**config.mk**
```make
export PLATFORM = ihp-sg13g2
export DESIGN_NAME = control_sequencer_flat
export DESIGN_NICKNAME = d
export VERILOG_FILES = /design/src/rtl/control_sequencer_if.sv /design/src/rtl/control_sequencer.sv /design/src/flat_wrapper.sv
export SDC_FILE = /design/constraint.sdc
export NUM_CORES = 1
export LEC_CHECK = 0
export BUFFER_PORTS_ARGS = -buffer_cell sg13g2_buf_1
export CORE_AREA = 20 20 153 156
export CTS_BUF_LIST = sg13g2_buf_4 sg13g2_buf_8 sg13g2_buf_16
export CTS_CLUSTER_DIAMETER = 50
export DETAILED_ROUTE_END_ITERATION = 8
export DIE_AREA = 0 0 173 176
export GPL_ROUTABILITY_DRIVEN = 0
export SKIP_LAST_GASP = 1
export SYNTH_ARGS = -nofsm -noshare
export SYNTH_HDL_FRONTEND = slang
export SYNTH_SLANG_ARGS = --single-unit
```
**constraint.sdc**
```tcl
create_clock -name clk -period 1.8 [get_ports clk]
set_input_delay 0.18 -clock clk [delete_from_list [all_inputs] [get_ports clk]]
set_output_delay 0.18 -clock clk [all_outputs]
set_load 0.01 [all_outputs]
```
**src/rtl/control_sequencer_if.sv**
```systemverilog
// Handshake bundle between the core control plane and the instruction sequencer.
// The sequencer sits on the slave side; whoever drives run control and decoder/data-mover flags is the master.
interface control_sequencer_if #(
    parameter int CNT_W = 32
);
    // Handshake semantics: the sequencer has no ready/valid pairs.
    // - step is a one-cycle request, consumed only in IDLE with step_mode=1.
    // - halt/func are treated as valid only in DECODE.
    // - mem_done is a completion strobe, consumed only in MEM.
    // - All inputs are ignored outside those states and are never queued.
    logic             en;
    logic             step_mode;
    logic             step;
    logic             stall;
    logic             halt;
    logic [2:0]       func;
    logic             mem_done;
    logic [8:0]       state;
    logic             busy;
    logic             halted;
    logic             fault;
    logic [CNT_W-1:0] retired;

    modport master (
        output en, step_mode, step, stall, halt, func, mem_done,
        input  state, busy, halted, fault, retired
    );

    modport slave (
        input  en, step_mode, step, stall, halt, func, mem_done,
        output state, busy, halted, fault, retired
    );
endinterface

```
**src/rtl/control_sequencer.sv**
```systemverilog
// One-hot multi-cycle instruction sequencer: fetch latency, bounded MEM wait with fault,
// global stall, single-step mode and a retired-instruction counter.
module control_sequencer #(
    parameter int FETCH_LAT   = 1,
    parameter int MEM_TIMEOUT = 16,
    parameter int CNT_W       = 32
) (
    input  logic              clk,
    input  logic              rst,
    control_sequencer_if.slave bus
);
    typedef enum logic [8:0] {
        IDLE      = 9'b000000001,
        FETCH     = 9'b000000010,
        DECODE    = 9'b000000100,
        EXEC_ALU  = 9'b000001000,
        MEM       = 9'b000010000,
        BRANCH    = 9'b000100000,
        FAULT     = 9'b001000000,
        PC_UPDATE = 9'b010000000,
        HALT      = 9'b100000000
    } state_e;

    localparam logic [3:0] FETCH_LAST = 4'(FETCH_LAT - 1);
    localparam logic [7:0] MEM_LAST   = 8'(MEM_TIMEOUT - 1);

    state_e           state_q, state_d;
    logic [3:0]       fetch_cnt_q, fetch_cnt_d;
    logic [7:0]       mem_cnt_q, mem_cnt_d;
    logic [CNT_W-1:0] retired_q, retired_d;
    logic             busy_q, busy_d;
    logic             frozen;

    // Stall only freezes instruction-executing states; IDLE/HALT/FAULT ignore it.
    assign frozen = bus.stall && !(state_q inside {IDLE, HALT, FAULT});

    always_comb begin
        state_d     = state_q;
        fetch_cnt_d = fetch_cnt_q;
        mem_cnt_d   = mem_cnt_q;
        retired_d   = retired_q;
        if (!frozen) begin
            unique case (state_q)
                IDLE: begin
                    if (bus.en && (!bus.step_mode || bus.step)) begin
                        state_d     = FETCH;
                        fetch_cnt_d = '0;
                    end
                end
                FETCH: begin
                    if (fetch_cnt_q == FETCH_LAST) state_d = DECODE;
                    else fetch_cnt_d = fetch_cnt_q + 4'd1;
                end
                DECODE: begin
                    if (bus.halt) begin
                        state_d = HALT;
                    end else begin
                        case (bus.func)
                            3'b000:  state_d = EXEC_ALU;
                            3'b001: begin
                                state_d   = MEM;
                                mem_cnt_d = '0;
                            end
                            3'b010:  state_d = BRANCH;
                            default: state_d = FAULT;
                        endcase
                    end
                end
                EXEC_ALU, BRANCH: state_d = PC_UPDATE;
                MEM: begin
                    // mem_done in the final allowed cycle still wins over the timeout.
                    mem_cnt_d = mem_cnt_q + 8'd1;
                    if (bus.mem_done)             state_d = PC_UPDATE;
                    else if (mem_cnt_q == MEM_LAST) state_d = FAULT;
                end
                PC_UPDATE: begin
                    retired_d   = retired_q + CNT_W'(1);
                    fetch_cnt_d = '0;
                    state_d     = (bus.en && !bus.step_mode) ? FETCH : IDLE;
                end
                HALT, FAULT: state_d = state_q;
                default:     state_d = IDLE;
            endcase
        end
        busy_d = !(state_d inside {IDLE, HALT, FAULT});
    end

    always_ff @(posedge clk) begin
        if (!rst) begin
            state_q     <= IDLE;
            fetch_cnt_q <= '0;
            mem_cnt_q   <= '0;
            retired_q   <= '0;
            busy_q      <= 1'b0;
        end else begin
            state_q     <= state_d;
            fetch_cnt_q <= fetch_cnt_d;
            mem_cnt_q   <= mem_cnt_d;
            retired_q   <= retired_d;
            busy_q      <= busy_d;
        end
    end

    assign bus.state   = state_q;
    assign bus.busy    = busy_q;
    assign bus.halted  = state_q[8];
    assign bus.fault   = state_q[6];
    assign bus.retired = retired_q;
endmodule
```
**src/flat_wrapper.sv**
```systemverilog
// flat-port wrapper written by rule: the top's interface ports become plain ports
module control_sequencer_flat 
#(
    parameter int FETCH_LAT   = 1,
    parameter int MEM_TIMEOUT = 16,
    parameter int CNT_W       = 32
)
  (clk, rst, bus_en, bus_step_mode, bus_step, bus_stall, bus_halt, bus_func, bus_mem_done, bus_state, bus_busy, bus_halted, bus_fault, bus_retired);
  control_sequencer_if #(.CNT_W(CNT_W)) bus_i ();
  input  logic clk;
  input  logic rst;
  input wire logic [$bits(bus_i.en)-1:0] bus_en;
  input wire logic [$bits(bus_i.step_mode)-1:0] bus_step_mode;
  input wire logic [$bits(bus_i.step)-1:0] bus_step;
  input wire logic [$bits(bus_i.stall)-1:0] bus_stall;
  input wire logic [$bits(bus_i.halt)-1:0] bus_halt;
  input wire logic [$bits(bus_i.func)-1:0] bus_func;
  input wire logic [$bits(bus_i.mem_done)-1:0] bus_mem_done;
  output wire logic [$bits(bus_i.state)-1:0] bus_state;
  output wire logic [$bits(bus_i.busy)-1:0] bus_busy;
  output wire logic [$bits(bus_i.halted)-1:0] bus_halted;
  output wire logic [$bits(bus_i.fault)-1:0] bus_fault;
  output wire logic [$bits(bus_i.retired)-1:0] bus_retired;
  assign bus_i.en = bus_en;
  assign bus_i.step_mode = bus_step_mode;
  assign bus_i.step = bus_step;
  assign bus_i.stall = bus_stall;
  assign bus_i.halt = bus_halt;
  assign bus_i.func = bus_func;
  assign bus_i.mem_done = bus_mem_done;
  assign bus_state = bus_i.state;
  assign bus_busy = bus_i.busy;
  assign bus_halted = bus_i.halted;
  assign bus_fault = bus_i.fault;
  assign bus_retired = bus_i.retired;
  control_sequencer #(.FETCH_LAT(FETCH_LAT), .MEM_TIMEOUT(MEM_TIMEOUT), .CNT_W(CNT_W)) u_core (.clk(clk), .rst(rst), .bus(bus_i));
endmodule
```
==> results.md, run 1 <==
* Status: completed
* HPWL reported at the end of detailed placement at 9.83 mm
* DR DRC count at 0
* Startpoint types: flop
* Antenna diode count at 0
* Width of the chip at 173 µm
* Number of max-slew violations in the final report at 0
* Max-cap viol count at 0
* Row cnt at 35
* Cell type contributing the most total cell area after synthesis: sg13g2_dfrbpq_1
* Switching Power at 387 µW
* Number of buffers and inverters on the critical path at 1
* Setup bufs post-CTS at 0
* Req. time, crit path at 1910 ps
* RSZ-0062 raised after global routing: no
* Area fraction of the dominant cell type after synthesis at 0.436
* Cell area after synthesis at a little over 6000 µm²
* Placeable Area at 17500 µm²
* Share of synthesized area occupied by flip-flops and latches at 0.436
* Max clock buf depth at 2
* Pre-CTS worst setup slack at 222 ps
* Final Critical Period at ~1600 ps
* Post-layout utilization of the core at 0.399
* DRT antenna net count at 0
* R2R setup slack at approximately 190 ps
* Mean instance size in the synthesized netlist at between 15 and 20 µm²
* Sw frac at 0.170
* Post-route insts no fill at about 530
* Total Negative Setup Slacks at 0 ps
* Fraction of power consumed by sequential logic at 0.723
* Number of vias per cell at around 5.8
* Final layout net count at roughly 540
* Total area of sequential cells at 2650 µm²
* Maximum number of pins on one net before global-route repair at 9
* Depth of the worst register-to-register path at 6
* Placed Instance Area at between 6000 and 7000 µm²
* Clock transition at path regs at about 50 ps
* Quantity of gates resized following cts at 0
* Synth Instances at between 400 and 500
* Fill cells at approximately 1100
* Synth-to-layout area growth at 15.2%
* Comb pwr share at 0.084
* Overflow after GRT at 0
* Clock group share of total power at 0.193
* Global-route wire length before repair at 19.5 mm
* GRT Overall Usage at 0.0546
* Number of setup violations in the final report at 0
* Final Cycle Share at 0.895
* Critical path's slowest cell: sg13g2_or4_1
* Relative slew slack at 0.811
* Vias in the first global route at roughly 3100
* Initial antenna violation count at 0
* Transition at the pin with the smallest max-transition slack at between 400 and 500 ps
* Multi-input logic area at 3100 µm²
* H-Tree Level Count at 3
* Detailed Routing Iterations Pass 1 at 4
* CTS tree: done
* Kind of cell with the highest combined delay on the critical path: simple AND/OR/NAND/NOR gates
* Clk Latency, worst-skew pair at 230 ps
* Total Wirelength at 12.1 mm
* FF+latch count, synth at between 50 and 60
* N_taps at 0
* Num CTS Buffers at 9
* Cell count after placement at around 520
* Number of cells on the worst hold path at 3
* Most instantiated cells after synthesis: sg13g2_dfrbpq_1 (54), sg13g2_nor2_1 (38), sg13g2_nand2_1 (37), sg13g2_o21ai_1 (28), sg13g2_a21oi_1 (25)
* Endpoints failing hold at 0
* Most frequent cell after synthesis: sg13g2_dfrbpq_1
* Yosys warns at 1
* Number of clock sinks at 54
* Crit path DAT at 1720 ps
* Class of the most critical setup path: flop to flop
* Largest cells by area after synthesis: sg13g2_dfrbpq_1 (44%), sg13g2_nor2_1 (4.5%), sg13g2_xnor2_1 (4.5%)
* Number of cells on the critical path at 6
* Final setup skew at approximately 6.7 ps
* Die extent in y at around 180 µm
* Kind of end point of the critical path: flop
* Highest net fanout along the worst path at 8
* Fmax at approximately 0.62 GHz
* Share of cells above drive strength 1 at 0.0247
* Leakage power at about 670 nW
* Ports at 55
* Starting DRT DRC Count at roughly 140
* Routed vias at 3076
* Worst Setup Slack, final at 190 ps
* Power density over the cells at 325 nW/µm²
* Buffers on Ports at 54
* Count of hold-fix buffers inserted at cts at 0
* Crit path largest cell delay at 310 ps
* Largest vdd supply drop at 4130 µV
* Cells along the critical path: or4_1, or4_1, or3_1, buf_1, or3_1, a21oi_1
* Detailed-route wire length per cell at about 23 µm
* Post-route standard cell area excluding fillers at 6990 µm²
* Count of different cell masters after synthesis at 31
* Starting utilization of the core area at 0.346
* Internal power contribution at 1.89 mW
* Number of max-fanout violations in the final report at 0
* Die Area at 30400 µm²
* Kind of path behind the tightest hold check: input pin to flop
* CTS root buffer: sg13g2_buf_4
* Most used flip-flop cell after synthesis: sg13g2_dfrbpq_1
## final cells by class
| type | count | share of cell area |
|---|---|---|
| clock inverter | 2 | 0.00156 |
| inverter | 15 | 0.0117 |
| timing repair buffer | 86 | 0.0896 |
| tie | 54 | 0.0561 |
| clock buffer | 9 | 0.0187 |
| multi-input combinational | 306 | 0.444 |
| sequential | 54 | 0.379 |
## placed cells by master, fill, tap and decap left out, drive strengths merged, types with 25 or more instances in the layout
master and n:
buf 95, dfrbpq 54, tiehi 54, nor2 38
nand2 37, o21ai 28, a21oi 26, nor4 25
## path summary, 6_finish.rpt
| kind | startpoint | end |
|---|---|---|
| setup / recovery | u_core.bus.state[8] | u_core.bus.retired[26] |
| setup reg to reg | u_core.bus.state[8] | u_core.bus.retired[26] |
| hold / removal | bus_func[1] | u_core.bus.state[5] |
| hold reg to reg | u_core.fetch_cnt_q[3] | u_core.fetch_cnt_q[3] |
## cells by family (layout without fill, tap and decap cells)
family                 Yosys count  in the layout  synth area share
AND/OR/NAND/NOR                205            205             0.323
multiplexers                     4              4            0.0120
other                            1             54           0.00120
buffers and inverters           41            112            0.0517
AO/OA/AOI/OAI                   73             73             0.119
XOR/XNOR                        24             24            0.0574
flip-flops                      54             54             0.436
## power groups by stage
stage / Sequential [mW] / Clock, mW / Combinational (mW)
after floorplan: 1.67 / 0 / 0.132
after global placement: 1.67 / 0 / 0.186
after detailed placement: 1.67 / 0 / 0.188
after CTS: 1.64 / 0.461 / 0.189
after global routing: 1.64 / 0.501 / 0.213
final: 1.64 / 0.439 / 0.191
## stage by stage
stage	hold slack, ps	total power, mW
2_1_floorplan	290	1.80
3_3_place_gp	311	1.85
3_5_place_dp	319	1.86
4_1_cts	162	2.29
5_1_grt	165	2.36
6_report	173	2.27
## flip-flops by register name, indices dropped and copies added (netlist names)
signal and cells:
u_core.bus.state 9, u_core.bus.retired 32, u_core.fetch_cnt_q 4, u_core.mem_cnt_q 8
u_core.bus.busy 1
## metal layers
| layer | share of wire | track usage | routed length [µm] |
|---|---|---|---|
| Metal2 | 0.54 | 0.140 | 6470 |
| Metal3 | 0.45 | 0.0857 | 5400 |
| Metal4 | 0.018 | 0 | 216 |
| Metal5 | 0 | 0 | 0 |
## worst reg2reg max path: stages, from the launching register on
cell and delay (ps):
sg13g2_dfrbpq_1 230, sg13g2_or4_1 290, sg13g2_or4_1 310, sg13g2_or3_1 250, sg13g2_buf_1 170, sg13g2_or3_1 170, sg13g2_a21oi_1 70
Power figures use the tool's default switching activity.
==> inputs of run 2 (changes only) <==
Settings changed: ABC_AREA from default to 1, CORE_AREA 20 20 153 156 to 20 20 146 149, DIE_AREA 0 0 173 176 to 0 0 166 169, GPL_ROUTABILITY_DRIVEN 0 to 1.
==> run 2 against run 1 <==
Compared with the run above:
- register-to-register slack lost 60 ps
- final cell count fell by 0.76%
- power up 7.2%
- routed wire length decreased by 13%
- global-route usage decreased by 0.32 points
- maximum frequency down 3.9%
==> results.md, run 2 <==
* Status: completed
* Largest vdd supply drop at just under 6000 µV
* Die Area at approximately 28000 µm²
* Post-layout utilization of the core at 0.413
* Synth-to-layout area growth at 19.8%
* Fmax at between 0.5 and 0.6 GHz
* Most used flip-flop cell after synthesis: sg13g2_dfrbpq_1
* Area fraction of the dominant cell type after synthesis at 0.489
* Fill cells at 1016
* Clock transition at path regs at ~50 ps
* Max-cap viol count at 0
* DRT antenna net count at 0
* Flip-flop count of the largest register, all copies and words added at 32
* Number of buffers and inverters on the critical path at 3
* H-Tree Level Count at 3
* Transition at the pin with the smallest max-transition slack at between 200 and 250 ps
* Number of vias per cell at around 5.2
* Kind of cell with the highest combined delay on the critical path: simple AND/OR/NAND/NOR gates
* Most frequent cell after synthesis: sg13g2_nor2_1
* Final Critical Period at around 1700 ps
* Multi-input logic area at ~2300 µm²
* Starting DRT DRC Count at between 100 and 150
* Crit path largest cell delay at 230 ps
* Starting utilization of the core area at 0.345
* Num CTS Buffers at 9
* Cell type contributing the most total cell area after synthesis: sg13g2_dfrbpq_1
* Ports at 55
* Detailed Routing Iterations Pass 1 at 4
* Cell area after synthesis at about 5400 µm²
* Class of the most critical setup path: flop to flop
* Maximum number of pins on one net before global-route repair at 9
* R2R setup slack at 130 ps
* Most instantiated cells after synthesis: sg13g2_nor2_1 (58), sg13g2_dfrbpq_1 (54), sg13g2_inv_1 (52), sg13g2_nand2_1 (41), sg13g2_nor3_1 (39)
* Width of the chip at around 170 µm
* Share of synthesized area occupied by flip-flops and latches at 0.489
* Total Negative Setup Slacks at 0 ps
* Crit path DAT at 1790 ps
* Overflow after GRT at 0
* Cells along the critical path: nor2_2, nand3_1, inv_1, nand2b_1, nor3_2, buf_1, nand4_1, buf_4, nor3_2, nand3_1, nand2b_2, nor2b_2
* Critical path's slowest cell: sg13g2_dfrbpq_1
* Placed Instance Area at around 6200 µm²
* Number of max-fanout violations in the final report at 0
* Final layout net count at between 500 and 600
* Final estimated routing congestion in global placement at approximately 0.53
* Post-route standard cell area excluding fillers at about 6500 µm²
* Share of cells above drive strength 1 at 0.0881
* Leakage power at approximately 590 nW
* Final setup skew at 6.49 ps
* Total Wirelength at ~10 mm
* Yosys warns at 1
* Global-route wire length before repair at ~17 mm
* Startpoint types: flop
* Post-route insts no fill at around 520
* GRT Overall Usage at 0.0514
* Power density over the cells at about 380 nW/µm²
* DR DRC count at 0
* Highest net fanout along the worst path at 5
* Worst Setup Slack, final at around 130 ps
* Final-layout worst hold slack at between 150 and 200 ps
* Clk Latency, worst-skew pair at roughly 240 ps
* Relative slew slack at 0.907
* Number of max-slew violations in the final report at 0
* Max clock buf depth at 2
* Number of setup violations in the final report at 0
* Buffers on Ports at 54
* CTS tree: done
* Routed vias at around 2700
* Kind of path behind the tightest hold check: input pin to flop
* Post-layout total power at between 2 and 2.5 mW
* Initial antenna violation count at 0
* Mean instance size in the synthesized netlist at roughly 14 µm²
* Placeable Area at ~16000 µm²
* Leading cell type in the layout, fill and taps excluded: sg13g2_buf_1
* Synth Instances at between 300 and 400
* Detailed-route wire length per cell at ~20 µm
* Kind of end point of the critical path: flop
* Count of hold-fix buffers inserted at cts at 0
* Total area of sequential cells at between 2000 and 3000 µm²
* Antenna diode count at 0
* Number of clock sinks at 54
* HPWL reported at the end of detailed placement at about 8.6 mm
* Die extent in y at roughly 170 µm
* Final Cycle Share at 0.931
* Req. time, crit path at approximately 1900 ps
* Count of different cell masters after synthesis at 31
* N_taps at 0
* Row cnt at 33
* Vias in the first global route at around 2700
* Commonest cells after routing, fill and taps aside: sg13g2_buf_1 (78), sg13g2_nor2_1 (58), sg13g2_inv_1 (54), sg13g2_tiehi (54), sg13g2_dfrbpq_1 (53)
* Pre-CTS worst setup slack at around 67 ps
* FF+latch count, synth at 54
* Cell count after placement at 500
* CTS root buffer: sg13g2_buf_4
* Largest cells by area after synthesis: sg13g2_dfrbpq_1 (49%), sg13g2_nor2_1 (7.8%), sg13g2_nor3_1 (6.5%)
* Endpoints failing hold at 0
==> run 2: changes by cell type after synthesis, sizes merged, moves of 11 or more <==
cell,before,now
nor4,25,7
nor3,10,45
and4,13,0
xnor2,19,1
o21ai,28,15
nor2,38,64
and2,19,3
inv,15,60
or3,11,0
buf,26,8
==> run 2: tightest hold or removal path: stages <==
cell and delay [ps]:
sg13g2_buf_1 70, sg13g2_nand3_1 50, sg13g2_a21oi_1 50
==> run 2: metal layers <==
layer / wire (µm) / global-route usage
Metal5: 0 / 0
Metal4: 197 / 0
Metal3: 4540 / 0.0792
Metal2: 5730 / 0.133
==> run 2: logic make-up (layout without fill, tap and decap cells) <==
family	after synthesis	count (layout)	synth area share
flip-flops	54	54	0.489
AO/OA/AOI/OAI	44	44	0.0761
AND/OR/NAND/NOR	215	215	0.351
buffers and inverters	68	153	0.0775
XOR/XNOR	2	2	0.00537
other	1	54	0.00134
==> run 2: final timing paths <==
path,start,to,depth (start not counted)
hold / removal,bus_func[1],u_core.bus.state[5],3
setup / recovery,u_core.bus.state[2],u_core.bus.retired[31],12
setup reg to reg,u_core.bus.state[2],u_core.bus.retired[31],12
hold reg to reg,u_core.mem_cnt_q[2],u_core.mem_cnt_q[2],2
==> run 2: cell type report <==
| class | instances | share of cell area |
|---|---|---|
| clock buffers | 9 | 0.0202 |
| clock inverters | 2 | 0.00168 |
| inverters | 60 | 0.0532 |
| multi-input cells | 261 | 0.362 |
| flip-flops and latches | 54 | 0.408 |
| tie cells | 54 | 0.0605 |
| repair buffers | 82 | 0.0938 |
==> run 2: timing repair <==
| action | CTS | global route |
|---|---|---|
| endpoints found under the setup margin | 0 | 19 |
| gates resized for setup | 0 | 4 |
| setup buffers | 0 | 11 |
==> run 2: power breakdown <==
group / switching (mW) / total [mW] / internal, mW
combinational: 0.183 / 0.285 / 0.102
sequential: 0.0310 / 1.71 / 1.68
clock: 0.258 / 0.446 / 0.188
total: 0.471 / 2.44 / 1.97
==> inputs of run 3 (changes only) <==
Settings changed: REMOVE_ABC_BUFFERS from default to 1.
==> run 3 against run 2 <==
Compared with the run above:
- maximum frequency decreased by 1.3%
- die area unchanged
- worst hold slack got worse by 18 ps
- core utilization about the same
- via count increased by 1.1%
- clock power about the same
- sequential power about the same
- first-iteration DRC count decreased by 14%
- sequential share of layout area about the same
- largest cell class unchanged
==> results.md, run 3 (synthesis results as in run 2) <==
* Status: completed
* Die Area at around 28000 µm²
* Routed vias at 2761
* Depth of the worst register-to-register path at 12
* Die extent in y at between 150 and 200 µm
* Detailed-route wire length per cell at roughly 20 µm
* Worst Setup Slack, final at 103 ps
* Post-layout utilization of the core at 0.413
* Crit path largest cell delay at around 230 ps
* Num CTS Buffers at 9
* Placed Instance Area at 6240 µm²
* Cells along the critical path: nor2_2, nand3_1, inv_1, nand2b_1, nor3_2, nand2_2, inv_2, nand2_1, nor3_2, nand2b_1, and2_1, nor3_1
* DRT antenna net count at 0
* Buffers on Ports at between 50 and 60
* Placeable Area at roughly 16000 µm²
* Leakage power at just under 600 nW
* Max-cap viol count at 0
* Reg2Reg Launch Point: u_core.bus.state[2]
* Synth-to-layout area growth at 19.8%
* Largest vdd supply drop at between 3000 and 4000 µV
* Starting DRT DRC Count at between 100 and 150
* Endpoints failing hold at 0
* Ports at 55
* Vias in the first global route at 2798
* Max clock buf depth at 2
* Sw frac at 0.195
* Kind of end point of the critical path: flop
* Width of the chip at between 150 and 200 µm
* Clock transition at path regs at approximately 60 ps
* CTS tree: done
* Number of max-fanout violations in the final report at 0
* Number of vias per cell at around 5.3
* Kind of cell with the highest combined delay on the critical path: simple AND/OR/NAND/NOR gates
* Beginning of the worst hold path: bus_func[1]
* Crit path DAT at 1800 ps
* Row cnt at 33
* Flip-flop count of the largest register, all copies and words added at 32
* Share of cells above drive strength 1 at 0.0841
* CTS root buffer: sg13g2_buf_4
* Final layout net count at between 500 and 600
* Post-route standard cell area excluding fillers at between 6000 and 7000 µm²
* Power density over the cells at around 380 nW/µm²
* H-Tree Level Count at 3
* Number of buffers and inverters on the critical path at 2
* Antenna diode count at 0
* Maximum number of pins on one net before global-route repair at 9
* Switching Power at roughly 480 µW
* Number of setup violations in the final report at 0
* Detailed Routing Iterations Pass 1 at 4
* R2R setup slack at between 100 and 150 ps
* Total Wirelength at 10.6 mm
* Pre-CTS worst setup slack at around 120 ps
* RR Endpoint: u_core.bus.retired[8]
* Number of clock sinks at 54
* HPWL reported at the end of detailed placement at between 8 and 9 mm
* Final setup skew at 9.75 ps
* Initial antenna violation count at 0
* Comb pwr share at 0.120
* Starting utilization of the core area at 0.345
* Kind of path behind the tightest hold check: input pin to flop
* Class of the most critical setup path: flop to flop
* Critical path's slowest cell: sg13g2_dfrbpq_1
* Final-layout worst hold slack at around 140 ps
* Number of cells on the worst hold path at 3
* Capture endpoint of the worst hold path: u_core.bus.state[5]
* Fraction of power consumed by sequential logic at 0.697
* Final Cycle Share at 0.943
* DR DRC count at 0
* Final Critical Period at 1700 ps
* Relative slew slack at 0.877
* Internal power contribution at between 1.5 and 2 mW
* Highest net fanout along the worst path at 5
* Fmax at just under 0.6 GHz
* Commonest cells after routing, fill and taps aside: sg13g2_buf_1 (81), sg13g2_nor2_1 (57), sg13g2_inv_1 (54), sg13g2_dfrbpq_1 (54), sg13g2_tiehi (54)
* Req. time, crit path at between 1500 and 2000 ps
* Leading cell type in the layout, fill and taps excluded: sg13g2_buf_1
* Global-route wire length before repair at around 17 mm
* N_taps at 0
* Overflow after GRT at 0
* GRT Overall Usage at 0.0532
* Startpoint types: flop
* Final estimated routing congestion in global placement at roughly 0.53
* Clk Latency, worst-skew pair at 240 ps
* Number of max-slew violations in the final report at 0
* Clock group share of total power at 0.182
* Transition at the pin with the smallest max-transition slack at a little over 300 ps
## run 3: cell types whose count changed in the layout (fill, tap and decap cells not counted)
cell	change
sg13g2_nor2_2	+1
sg13g2_buf_1	+3
sg13g2_nor2b_1	-1
sg13g2_dfrbpq_2	-1
sg13g2_nor3_1	+1
sg13g2_nor2b_2	+1
sg13g2_nor3_2	-1
sg13g2_buf_2	-1
sg13g2_nor2_1	-1
sg13g2_dfrbpq_1	+1
sg13g2_buf_4	-1
## run 3: stage by stage
stage	setup TNS (ps)	cells	total power, mW
2_1_floorplan	0	429	1.91
3_3_place_gp	0	500	1.99
3_5_place_dp	0	500	2.00
4_1_cts	0	511	2.45
5_1_grt	-5.10	523	2.55
6_report	0	523	2.44
## run 3: power by group through the flow
stage	registers (mW)	logic, mW	clock network (mW)
floorplan	1.73	0.184	0
global placement	1.73	0.268	0
detailed placement	1.73	0.272	0
CTS	1.70	0.276	0.475
global route	1.70	0.332	0.516
finish	1.70	0.294	0.445
## run 3: metal layers
metal   up-vias  part of all wire  routed length, µm  global-route usage
Metal2     1193              0.51               5410               0.127
Metal5        -                 0                  0                   0
Metal4        0             0.025                271            0.000326
Metal1     1515                 -                  -                   -
Metal3       53              0.47               4950              0.0900
## run 3: tightest hold or removal path, cell delays in order
cell and delay (ps):
sg13g2_buf_1 70, sg13g2_nand3_1 50, sg13g2_a21oi_1 50
## run 3: timing repair
action,4_1_cts,5_1_grt
setup endpoints to repair,0,18
resized for setup,0,4
setup buffers,0,12
hold buffers,0,0
## run 3: worst max path at each step
stage                     cells after the start                      to           startpoint  slack [ps]
after floorplan                              13   u_core.fetch_cnt_q[1]  u_core.bus.state[6]         230
after global placement                       10  u_core.bus.retired[31]  u_core.bus.state[1]         160
after detailed placement                     10  u_core.bus.retired[31]  u_core.bus.state[5]         120
after CTS                                    10  u_core.bus.retired[31]  u_core.bus.state[5]         100
after global routing                         11  u_core.bus.retired[31]  u_core.bus.state[1]          -5
final                                        12   u_core.bus.retired[8]  u_core.bus.state[2]         100
## run 3: area by class of cell
cell class | instances | area, µm²
sequential | 54 | 2650
tie | 54 | 392
timing repair buffer | 83 | 606
clock buffer | 9 | 131
inverter | 60 | 345
fill | 1029 | 9210
clock inverter | 2 | 10.9
multi-input combinational | 261 | 2350
